[src/rtl/ifetch_ctrl.sv]
// Instruction fetch controller: sequences IRAM reads, captures the returned word
// and offers it to decode over valid/ready, with redirect and HALT handling.
module ifetch_ctrl #(
    parameter int                    ADDR_W      = 24,
    parameter int                    INS_W       = 24,
    parameter logic [ADDR_W-1:0]     RESET_PC    = '0,
    parameter int                    OPCODE_W    = 8,
    parameter logic [OPCODE_W-1:0]   HALT_OPCODE = 8'hFF
) (
    input  logic              clk,
    input  logic              rst,
    input  logic              start,
    output logic              iram_read,
    output logic [ADDR_W-1:0] iram_addr,
    input  logic [INS_W-1:0]  iram_ins,
    output logic [INS_W-1:0]  ins_out,
    output logic              ins_valid,
    input  logic              ins_ready,
    output logic [ADDR_W-1:0] pc_out,
    input  logic              redirect,
    input  logic [ADDR_W-1:0] redirect_pc,
    output logic              halted
);

    typedef enum logic [2:0] {
        S_IDLE,
        S_REQ,
        S_WAIT,
        S_HOLD,
        S_HALT
    } state_t;

    state_t              state_reg, state_next;
    logic [ADDR_W-1:0]   fetch_pc_reg, fetch_pc_next;
    logic [INS_W-1:0]    ins_reg, ins_next;
    logic [ADDR_W-1:0]   pc_out_reg, pc_out_next;
    logic                is_halt_op;

    assign is_halt_op = (ins_reg[INS_W-1 -: OPCODE_W] == HALT_OPCODE);

    always_ff @(posedge clk) begin
        if (rst) begin
            state_reg    <= S_IDLE;
            fetch_pc_reg <= RESET_PC;
            ins_reg      <= '0;
            pc_out_reg   <= '0;
        end else begin
            state_reg    <= state_next;
            fetch_pc_reg <= fetch_pc_next;
            ins_reg      <= ins_next;
            pc_out_reg   <= pc_out_next;
        end
    end

    always_comb begin
        state_next    = state_reg;
        fetch_pc_next = fetch_pc_reg;
        ins_next      = ins_reg;
        pc_out_next   = pc_out_reg;
        // A redirect restarts fetching from every state and beats any handshake.
        if (redirect) begin
            fetch_pc_next = redirect_pc;
            state_next    = S_REQ;
        end else begin
            case (state_reg)
                S_IDLE: if (start) state_next = S_REQ;
                S_REQ:  state_next = S_WAIT;
                S_WAIT: begin
                    ins_next    = iram_ins;
                    pc_out_next = fetch_pc_reg;
                    state_next  = S_HOLD;
                end
                S_HOLD: begin
                    if (ins_ready) begin
                        if (is_halt_op) begin
                            state_next = S_HALT;
                        end else begin
                            fetch_pc_next = fetch_pc_reg + ADDR_W'(1);
                            state_next    = S_REQ;
                        end
                    end
                end
                S_HALT:  state_next = S_HALT;
                default: state_next = S_IDLE;
            endcase
        end
    end

    assign iram_read = (state_reg == S_REQ);
    assign iram_addr = fetch_pc_reg;
    assign ins_valid = (state_reg == S_HOLD);
    assign halted    = (state_reg == S_HALT);
    assign ins_out   = ins_reg;
    assign pc_out    = pc_out_reg;

endmodule

[config.mk]
export PLATFORM = asap7
export DESIGN_NAME = ifetch_ctrl
export DESIGN_NICKNAME = d
export VERILOG_FILES = /design/src/rtl/ifetch_ctrl.sv
export SDC_FILE = /design/constraint.sdc
export NUM_CORES = 1
export LEC_CHECK = 0
export ABC_AREA = 1
export BUFFER_PORTS_ARGS = -buffer_cell BUFx2_ASAP7_75t_R
export CORE_UTILIZATION = 48
export CORNER = TC
export CTS_CLUSTER_SIZE = 14
export DETAILED_ROUTE_END_ITERATION = 7
export PLACE_DENSITY = 0.75
export SLEW_MARGIN = 30
export SYNTH_ARGS = -nofsm -noshare
export SYNTH_HDL_FRONTEND = slang
export SYNTH_SLANG_ARGS = --single-unit
[constraint.sdc]
# times in ps, capacitances in fF
create_clock -name clk -period 658 [get_ports clk]
set_clock_uncertainty 20 [all_clocks]
set_input_delay 131.6 -clock clk [delete_from_list [all_inputs] [get_ports clk]]
set_output_delay 131.6 -clock clk [all_outputs]
set_load 10 [all_outputs]
==> impl_metrics.csv, run 1 <==
group,metric,value,unit
sta,worstMarginPinSlew,208.2,ps
min_path,min_path_type,"reg -> reg",
cells_and_area,layout_common_cells,"BUFx2, NAND2x1, DFFHQNx1",
yosys,ys.warnings.count,1,
yosys,synth_area,60.93,µm²
placed_design,hpwl,933.6,µm
cells_and_area,drive_gt1_frac,0.4026,
floorplanning,fp-row-count,41,
clock_network,hold_buffers,0,
sta,tns,0,ps
clock_network,clk_pin_slew,25,ps
sta,period_needed,429.5,ps
worst_setup_path,r2r_slack,265,ps
clock_network,numCtsBuffers,9,
worst_setup_path,slowest_delay,85,ps
detailed_routing,routedWlPerCell,1.789,µm
min_path,worstHoldEndpoint,"iram_addr[2]",
yosys,seq_area_frac_synth,0.3589,
floorplanning,die_w,13.27,µm
worst_setup_path,reg2reg_depth,5,
detailed_routing,vias,4562,
floorplanning,floorplan.initialDensity,0.4900,
worst_setup_path,crit_chain,"BUFx2, OR3x1, BUFx10, NAND2x1, OA211x2",
sta,fmax,2328,MHz
placed_design,place.gp.congestion,0.5259,
detailed_routing,postRouteAntennaNets,0,
worst_setup_path,crit_type,"in -> reg",
detailed_routing,drc,0,
min_path,hold_depth,1,
placed_design,io_buffers,127,
cells_and_area,nets,664,
floorplanning,pin_count,128,
worst_setup_path,reg2reg_to,"pc_out[6]",
worst_setup_path,worstPathRequired,689,ps
cells_and_area,final_common_cell,"BUFx2",
sta,rsz0062_at_grt,"false",
cells_and_area,diodes,0,
global_route,grt_pass1_vias,4305,
clock_network,cts_resized,0,
worst_setup_path,cp_max_fo,82,
clock_network,insertion_delay,64,ps
clock_network,htree_levels,3,
sta,period_share,0.6528,
yosys,syn_inst,498,
global_route,track_usage,0.08722,
global_route,grt-ovfl-total,0,
detailed_routing,drtIter0Drc,66,
worst_setup_path,start_kind,"input pin",
yosys,avgSynthCellArea,0.1223,µm²
worst_setup_path,critPathSlowestCell,"OR3x1",
yosys,syn-num-nets,551,
flow_run,maxCapViolCount,0,
worst_setup_path,end_kind,"flop",
detailed_routing,via_per_inst,6.536,
sta,slew_violations,0,
floorplanning,coreArea,124.3,µm²
power_and_ir_drop,powerDensity,4648,nW/µm²
power_and_ir_drop,total_power,0.3396,mW
global_route,grt_pass1_wl,2.018,mm
sta,report.final.setup_viol,0,
clock_network,cts_tree,"built",
worst_setup_path,crit_arrival,460,ps
clock_network,root_buffer,"BUFx4",
sta,slew_headroom,0.3494,
yosys,yosysTopAreaCellShare,0.3589,
min_path,hold_start,"iram_addr[2]",
clock_network,cts_buffer_depth,2,
yosys,synth_area_leaders,"DFFHQNx1, NAND2x1, OA211x2",
clock_network,cts_num_sinks,75,
floorplanning,die_area,176.0,µm²
detailed_routing,drt_pass1_iterations,3,
clock_network,cts_setup_buffers,0,
sta,finalHoldViolCount,0,
yosys,yosysTopAreaCell,"DFFHQNx1",
run_status,status,"completed",
detailed_routing,routed_wl,1.249,mm
yosys,ys_types,27,
global_route,grt_max_degree,83,
worst_setup_path,r2r-start,"state_reg[2]",
cells_and_area,final_util,0.5877,
floorplanning,die_h,13.27,µm
yosys,synth_seq_cells,75,
power_and_ir_drop,peakVddDrop,2.866,mV
power_and_ir_drop,p_leak,65.86,nW
cells_and_area,syn_to_final_growth,19.93,%
power by group:
| part | internal [mW] | switching, mW | total (mW) |
|---|---|---|---|
| logic | 0.0227 | 0.0437 | 0.0664 |
| clock network | 0.0753 | 0.0504 | 0.126 |
| registers | 0.141 | 0.00612 | 0.148 |
metal layers:
layer / up-vias / wire length, µm / GRT usage / share of wire
M6: 0 / 0 / 0 / 0
M7: - / 0 / 0 / 0
M1: 1817 / - / - / -
M3: 272 / 558 / 0.1609 / 0.45
M4: 77 / 114 / 0.03081 / 0.091
M2: 2396 / 514 / 0.2040 / 0.41
M5: 0 / 61 / 0.03427 / 0.049
Yosys cell counts, drive strengths merged:
cell type / number
AND2: 18
AND3: 7
AND4: 1
AO21: 11
AOI21: 37
BUF: 27
DFFHQN: 75
INV: 82
NAND2: 81
NAND3: 8
NOR2: 50
NOR3: 2
OA21: 3
OA211: 50
OAI21: 30
OR2: 6
OR3: 3
XOR2: 7
cell type report:
class / count / area (µm²)
Inverter: 82 / 3.747
Tap cell: 82 / 2.391
Fill cell: 676 / 51.26
Clock inverter: 2 / 0.1750
Multi-Input combinational cell: 314 / 32.94
Sequential cell: 75 / 21.87
Clock buffer: 14 / 2.406
Timing Repair Buffer: 129 / 9.550
worst max-delay path, delay by kind of cell:
family,cells,cell delay [ps]
buffers and inverters,2,102
AOI/OAI and AO/OA,1,33
and+or+nand+nor,2,120
how the worst max path moves through the flow:
stage | slack [ps] | from | to
final | 228 | redirect | pc_out[6]
after global routing | 241 | redirect | pc_out[4]
after CTS | 268 | state_reg[1] | halted
after detailed placement | 206 | redirect | ins_out[21]
after global placement | 207 | redirect | pc_out[6]
after floorplan | 339 | rst | state_reg[2]
through the flow:
stage	hold WS [ps]	instances	worst slack [ps]	instance area, µm²
after global routing	44.33	698	241.4	73.08
after detailed placement	42.26	682	206.4	70.49
after global placement	42.48	682	207.4	70.49
after CTS	42.77	698	268.3	73.08
final	42.40	698	228.5	73.08
after floorplan	39.52	498	338.9	60.93
cell families after synthesis:
| group | share of synthesized area |
|---|---|
| simple gates | 0.2773 |
| compound gates | 0.2448 |
| buf+inv | 0.1005 |
| flops | 0.3589 |
| xor+xnor | 0.01843 |
Power figures use the tool's default switching activity.
==> run 2, diff against run 1 <==
- ABC_AREA: 1 -> 0
- PLACE_DENSITY: 0.75 -> 0.76
- clock period: 658 -> 420 ps (I/O delays scaled with it)
==> run 2 against run 1 <==
Clock power decreased by 8%. Register-to-register slack worse by 180 ps. Final cell count shrank 8.6%. Critical path type is now reg -> out. Critical endpoint is now ins_valid.
==> impl_metrics.csv, run 2 <==
group,metric,value,unit
worst_setup_path,slowest_delay,71,ps
run_status,status,"completed",
yosys,synth-async-reset-ratio,0,
yosys,syn-num-nets,500,
sta,setup_ws,75.98,ps
yosys,yosysTopAreaCellShare,0.3995,
detailed_routing,drtIter0Drc,94,
worst_setup_path,cp_max_fo,6,
floorplanning,die_w,12.68,µm
yosys,yosysMostFrequentCell,"INVx1",
yosys,ys.flop_type,"DFFHQNx1",
cells_and_area,syn_to_final_growth,19.76,%
cells_and_area,drive_gt1_frac,0.4661,
min_path,hold_start,"redirect_pc[23]",
worst_setup_path,r2r-start,"iram_addr[1]",
floorplanning,pin_count,128,
yosys,seq_area_frac_synth,0.3995,
placed_design,place.gp.congestion,0.5669,
sta,period_needed,344.0,ps
clock_network,insertion_delay,62,ps
global_route,grt_max_degree,45,
yosys,avgSynthCellArea,0.1225,µm²
sta,tns,0,ps
sta,slew_violations,0,
floorplanning,die_h,12.68,µm
clock_network,hold_buffers,0,
clock_network,cts_num_sinks,75,
detailed_routing,drc,0,
sta,fmax,2907,MHz
clock_network,cts_buffer_depth,2,
yosys,synth_seq_cells,75,
clock_network,htree_levels,3,
sta,finalHoldViolCount,0,
worst_setup_path,crit_arrival,240,ps
global_route,grt_pass1_vias,4100,
worst_setup_path,critPathSlowestCell,"DFFHQNx1",
detailed_routing,via_per_inst,6.864,
clock_network,root_buffer,"BUFx4",
floorplanning,coreArea,112.0,µm²
clock_network,clk_pin_slew,22,ps
yosys,synth_area,54.75,µm²
clock_network,numCtsBuffers,9,
clock_network,cts_tree,"built",
clock_network,cts_resized,0,
power_and_ir_drop,p_leak,61.90,nW
placed_design,hpwl,920.8,µm
cells_and_area,final_cells,638,
yosys,syn_inst,447,
sta,period_share,0.8191,
sta,rsz0062_at_grt,"false",
worst_setup_path,cp_num_buf_inv,2,
placed_design,pre_cts_slack,85.47,ps
detailed_routing,vias,4379,
yosys,ys.warnings.count,1,
detailed_routing,routedWlPerCell,1.915,µm
cells_and_area,design_area,65.57,µm²
cells_and_area,final_common_cell,"BUFx2",
yosys,synth_area_leaders,"DFFHQNx1, OA211x2, INVx1",
yosys,synthTopCellsByCount,"INVx1, DFFHQNx1, OA211x2, OR2x2, BUFx2",
worst_setup_path,cpLargestDelayFamily,"buffers and inverters",
sta,report.final.setup_viol,0,
sta,slew_headroom,0.5236,
placed_design,io_buffers,127,
yosys,yosysTopAreaCell,"DFFHQNx1",
detailed_routing,drt_pass1_iterations,4,
detailed_routing,postRouteAntennaNets,0,
clock_network,cts_setup_buffers,0,
worst_setup_path,end_kind,"output pin",
power_and_ir_drop,peakVddDrop,2.912,mV
placed_design,dp.cells,625,
global_route,track_usage,0.09116,
worst_setup_path,crit_chain,"INVx1, AND3x1, BUFx2",
yosys,ys_types,32,
cells_and_area,diodes,0,
worst_setup_path,startpoint,"state_reg[0]",
cells_and_area,nets,611,
worst_setup_path,crit_type,"reg -> out",
sta,worstMarginPinSlew,152.5,ps
worst_setup_path,worstPathRequired,316,ps
cells_and_area,final_util,0.5853,
global_route,grt_pass1_wl,1.908,mm
cells_and_area,layout_common_cells,"BUFx2, INVx1, DFFHQNx1",
worst_setup_path,start_kind,"flop",
placed_design,dpl-instance-area,64.31,µm²
floorplanning,floorplan.initialDensity,0.4887,
detailed_routing,routed_wl,1.222,mm
flow_run,maxCapViolCount,0,
global_route,grt-ovfl-total,0,
floorplanning,die_area,160.8,µm²
power_and_ir_drop,powerDensity,6608,nW/µm²
floorplanning,fp-row-count,39,
min_path,min_path_type,"in -> reg",
==> run 2: power by group <==
| group | switching (mW) | internal [mW] |
|---|---|---|
| sequential | 0.00941 | 0.221 |
| clock | 0.0659 | 0.0499 |
| combinational | 0.0554 | 0.0311 |
==> run 2: metal layers <==
| layer | vias up | track usage | wire length (µm) |
|---|---|---|---|
| M1 | 1731 | - | - |
| M2 | 2252 | 0.1915 | 448 |
| M3 | 287 | 0.1756 | 568 |
| M4 | 105 | 0.03239 | 114 |
| M5 | 4 | 0.04968 | 90 |
| M6 | 0 | 0 | 0 |
| M7 | - | 0 | 0 |
==> run 2: worst paths after layout <==
check,endpoint,slack (ps),cells after the start
max,ins_valid,76,3
min reg2reg,ins_out[0],55,2
max reg2reg,iram_addr[20],81,5
min,iram_addr[23],21,2
==> run 2: kinds of logic (layout without fill, tap and decap cells) <==
family | count (synthesis) | after routing | share of synthesized area
xor+xnor | 11 | 11 | 0.03276
compound gates | 91 | 91 | 0.1952
buf+inv | 115 | 228 | 0.1113
simple gates | 155 | 155 | 0.2613
flops | 75 | 75 | 0.3995
==> run 2: area by class of cell <==
class,instances,area [µm²]
fill,648,46.45
multi-input combinational,257,26.78
clock buffer,13,1.254
sequential,75,21.87
inverter,82,3.601
timing repair buffer,133,9.783
tap,78,2.274
==> run 2: worst reg2reg max path: stages, from the launching register on <==
cell	delay, ps
DFFHQNx1	70
OR4x1	63
OR3x1	67
OR4x1	54
OR3x1	32
AO32x1	29
==> run 2: per-stage QoR <==
| stage | hold WS [ps] | power [mW] |
|---|---|---|
| after floorplan | 55.91 | 0.3046 |
| after global placement | 55.30 | 0.3255 |
| final | 20.78 | 0.4333 |
| after CTS | 19.33 | 0.4346 |
| after detailed placement | 55.26 | 0.3262 |
| after global routing | 16.35 | 0.4448 |
==> run 3, diff against run 2 <==
- ABC_AREA: 0 -> 1
- PLACE_DENSITY: 0.76 -> 0.75
- clock period: 420 -> 320 ps (I/O delays scaled with it)
==> run 3 against run 2 <==
Sequential power rose by 31%. Worst setup slack got worse by 64 ps. Clock-buffer cell count increased by 3. Utilization increased by 0.98 points. Flip-flop and latch count is the same. Die area grew 9.5%. Via count rose by 3.4%. Combinational power grew 59%. First-iteration DRC count decreased by 39%. Register-to-register slack got worse by 50 ps. Clock power up 120%.
==> impl_metrics.csv, run 3 (same netlist as run 1, synthesis figures left out) <==
group,metric,value,unit
run_status,status,"completed",
detailed_routing,drc,0,
worst_setup_path,r2r-start,"state_reg[2]",
sta,period_needed,307.9,ps
sta,slew_violations,0,
placed_design,dp.cells,690,
sta,finalHoldViolCount,0,
floorplanning,die_area,176.0,µm²
floorplanning,floorplan.initialDensity,0.4900,
min_path,min_path_type,"in -> reg",
detailed_routing,vias,4526,
power_and_ir_drop,peakVddDrop,5.621,mV
global_route,grt_max_degree,69,
detailed_routing,drt_pass1_iterations,2,
detailed_routing,routed_wl,1.263,mm
sta,report.final.setup_viol,0,
worst_setup_path,startpoint,"state_reg[1]",
floorplanning,die_w,13.27,µm
placed_design,place.gp.congestion,0.5331,
cells_and_area,diodes,0,
floorplanning,fp-row-count,41,
worst_setup_path,critPathSlowestCell,"DFFHQNx1",
clock_network,cts_num_sinks,75,
cells_and_area,final_cells,708,
clock_network,root_buffer,"BUFx4",
cells_and_area,multi_input_area,32.94,µm²
floorplanning,die_h,13.27,µm
worst_setup_path,cp_max_fo,2,
cells_and_area,syn_to_final_growth,21.44,%
cells_and_area,drive_gt1_frac,0.4121,
detailed_routing,via_per_inst,6.393,
sta,rsz0062_at_grt,"false",
power_and_ir_drop,p_leak,67.32,nW
clock_network,cts_tree,"built",
power_and_ir_drop,powerDensity,9375,nW/µm²
detailed_routing,drtIter0Drc,57,
clock_network,numCtsBuffers,9,
power_and_ir_drop,total_power,0.6937,mW
cells_and_area,nets,674,
cells_and_area,filler_cell_count,687,
detailed_routing,postRouteAntennaNets,0,
worst_setup_path,crit_arrival,224,ps
min_path,hold_start,"iram_ins[1]",
detailed_routing,routedWlPerCell,1.784,µm
sta,worstMarginPinSlew,129.7,ps
sta,tns,0,ps
placed_design,io_buffers,127,
clock_network,clk_pin_slew,24,ps
worst_setup_path,crit_type,"reg -> out",
clock_network,htree_levels,3,
sta,slew_headroom,0.5948,
worst_setup_path,end_kind,"output pin",
sta,period_share,0.9621,
worst_setup_path,crit_chain,"BUFx3, AND3x1, BUFx2",
cells_and_area,layout_common_cells,"BUFx2, NAND2x1, DFFHQNx1",
clock_network,insertion_delay,65,ps
worst_setup_path,slowest_delay,66,ps
flow_run,maxCapViolCount,0,
sta,fmax,3248,MHz
placed_design,pre_cts_slack,34.06,ps
global_route,grt-ovfl-total,0,
clock_network,cts_buffer_depth,2,
cells_and_area,regArea,21.87,µm²
global_route,grt_pass1_wl,2.053,mm
global_route,track_usage,0.08961,
cells_and_area,final_common_cell,"BUFx2",
floorplanning,pin_count,128,
global_route,grt_pass1_vias,4432,
floorplanning,coreArea,124.3,µm²
placed_design,hpwl,960.3,µm
sta,setup_ws,12.14,ps
worst_setup_path,start_kind,"flop",
worst_setup_path,worstPathRequired,236,ps
run 3: cell type report:
type,count,share of cell area
Clock buffer,16,0.03389
Inverter,82,0.05064
Multi-Input combinational cell,314,0.4451
Sequential cell,75,0.2956
Tap cell,82,0.03232
Timing Repair Buffer,139,0.1425
run 3: per-layer routing:
metal  vias to the layer above  track usage  routed length (µm)
M1                        1837            -                   -
M2                        2352       0.2000                 503
M3                         258       0.1670                 572
M4                          79      0.03261                 121
M5                           0      0.04266                  66
M6                           0            0                   0
M7                           -            0                   0
run 3: worst paths after layout:
path             endpoint  slack [ps]  depth (start not counted)
min            ins_out[1]           9                          2
min reg2reg  iram_addr[2]          42                          1
max             iram_read          12                          3
max reg2reg    pc_out[17]          31                          5
run 3: per-stage QoR:
step | hold slack (ps) | instance area, µm² | util
5_1_grt | 3.443 | 73.99 | 0.5951
6_report | 9.032 | 73.99 | 0.5951
2_1_floorplan | 39.52 | 60.93 | -
3_3_place_gp | 41.39 | 71.31 | 0.5735
4_1_cts | 6.314 | 73.98 | 0.5950
3_5_place_dp | 42.13 | 71.31 | 0.5735
run 3: worst max-delay path, delay by kind of cell (launching register included):
family | cells | cell delay [ps]
DFF | 1 | 66
and+or+nand+nor | 1 | 28
buffers and inverters | 2 | 65
run 3: repair_timing:
item | CTS | global route
resized for setup | 0 | 1
setup endpoints to repair | 1 | 1
hold buffers | 1 | 0
hold endpoints to repair | 1 | 0
setup buffers | 1 | 0
run 3: power breakdown:
part           switching, mW  internal [mW]  leakage (nW)  total [mW]
Clock                 0.0990          0.153          3.46       0.252
Combinational         0.0904         0.0480          47.2       0.138
Sequential            0.0126          0.291          16.6       0.303
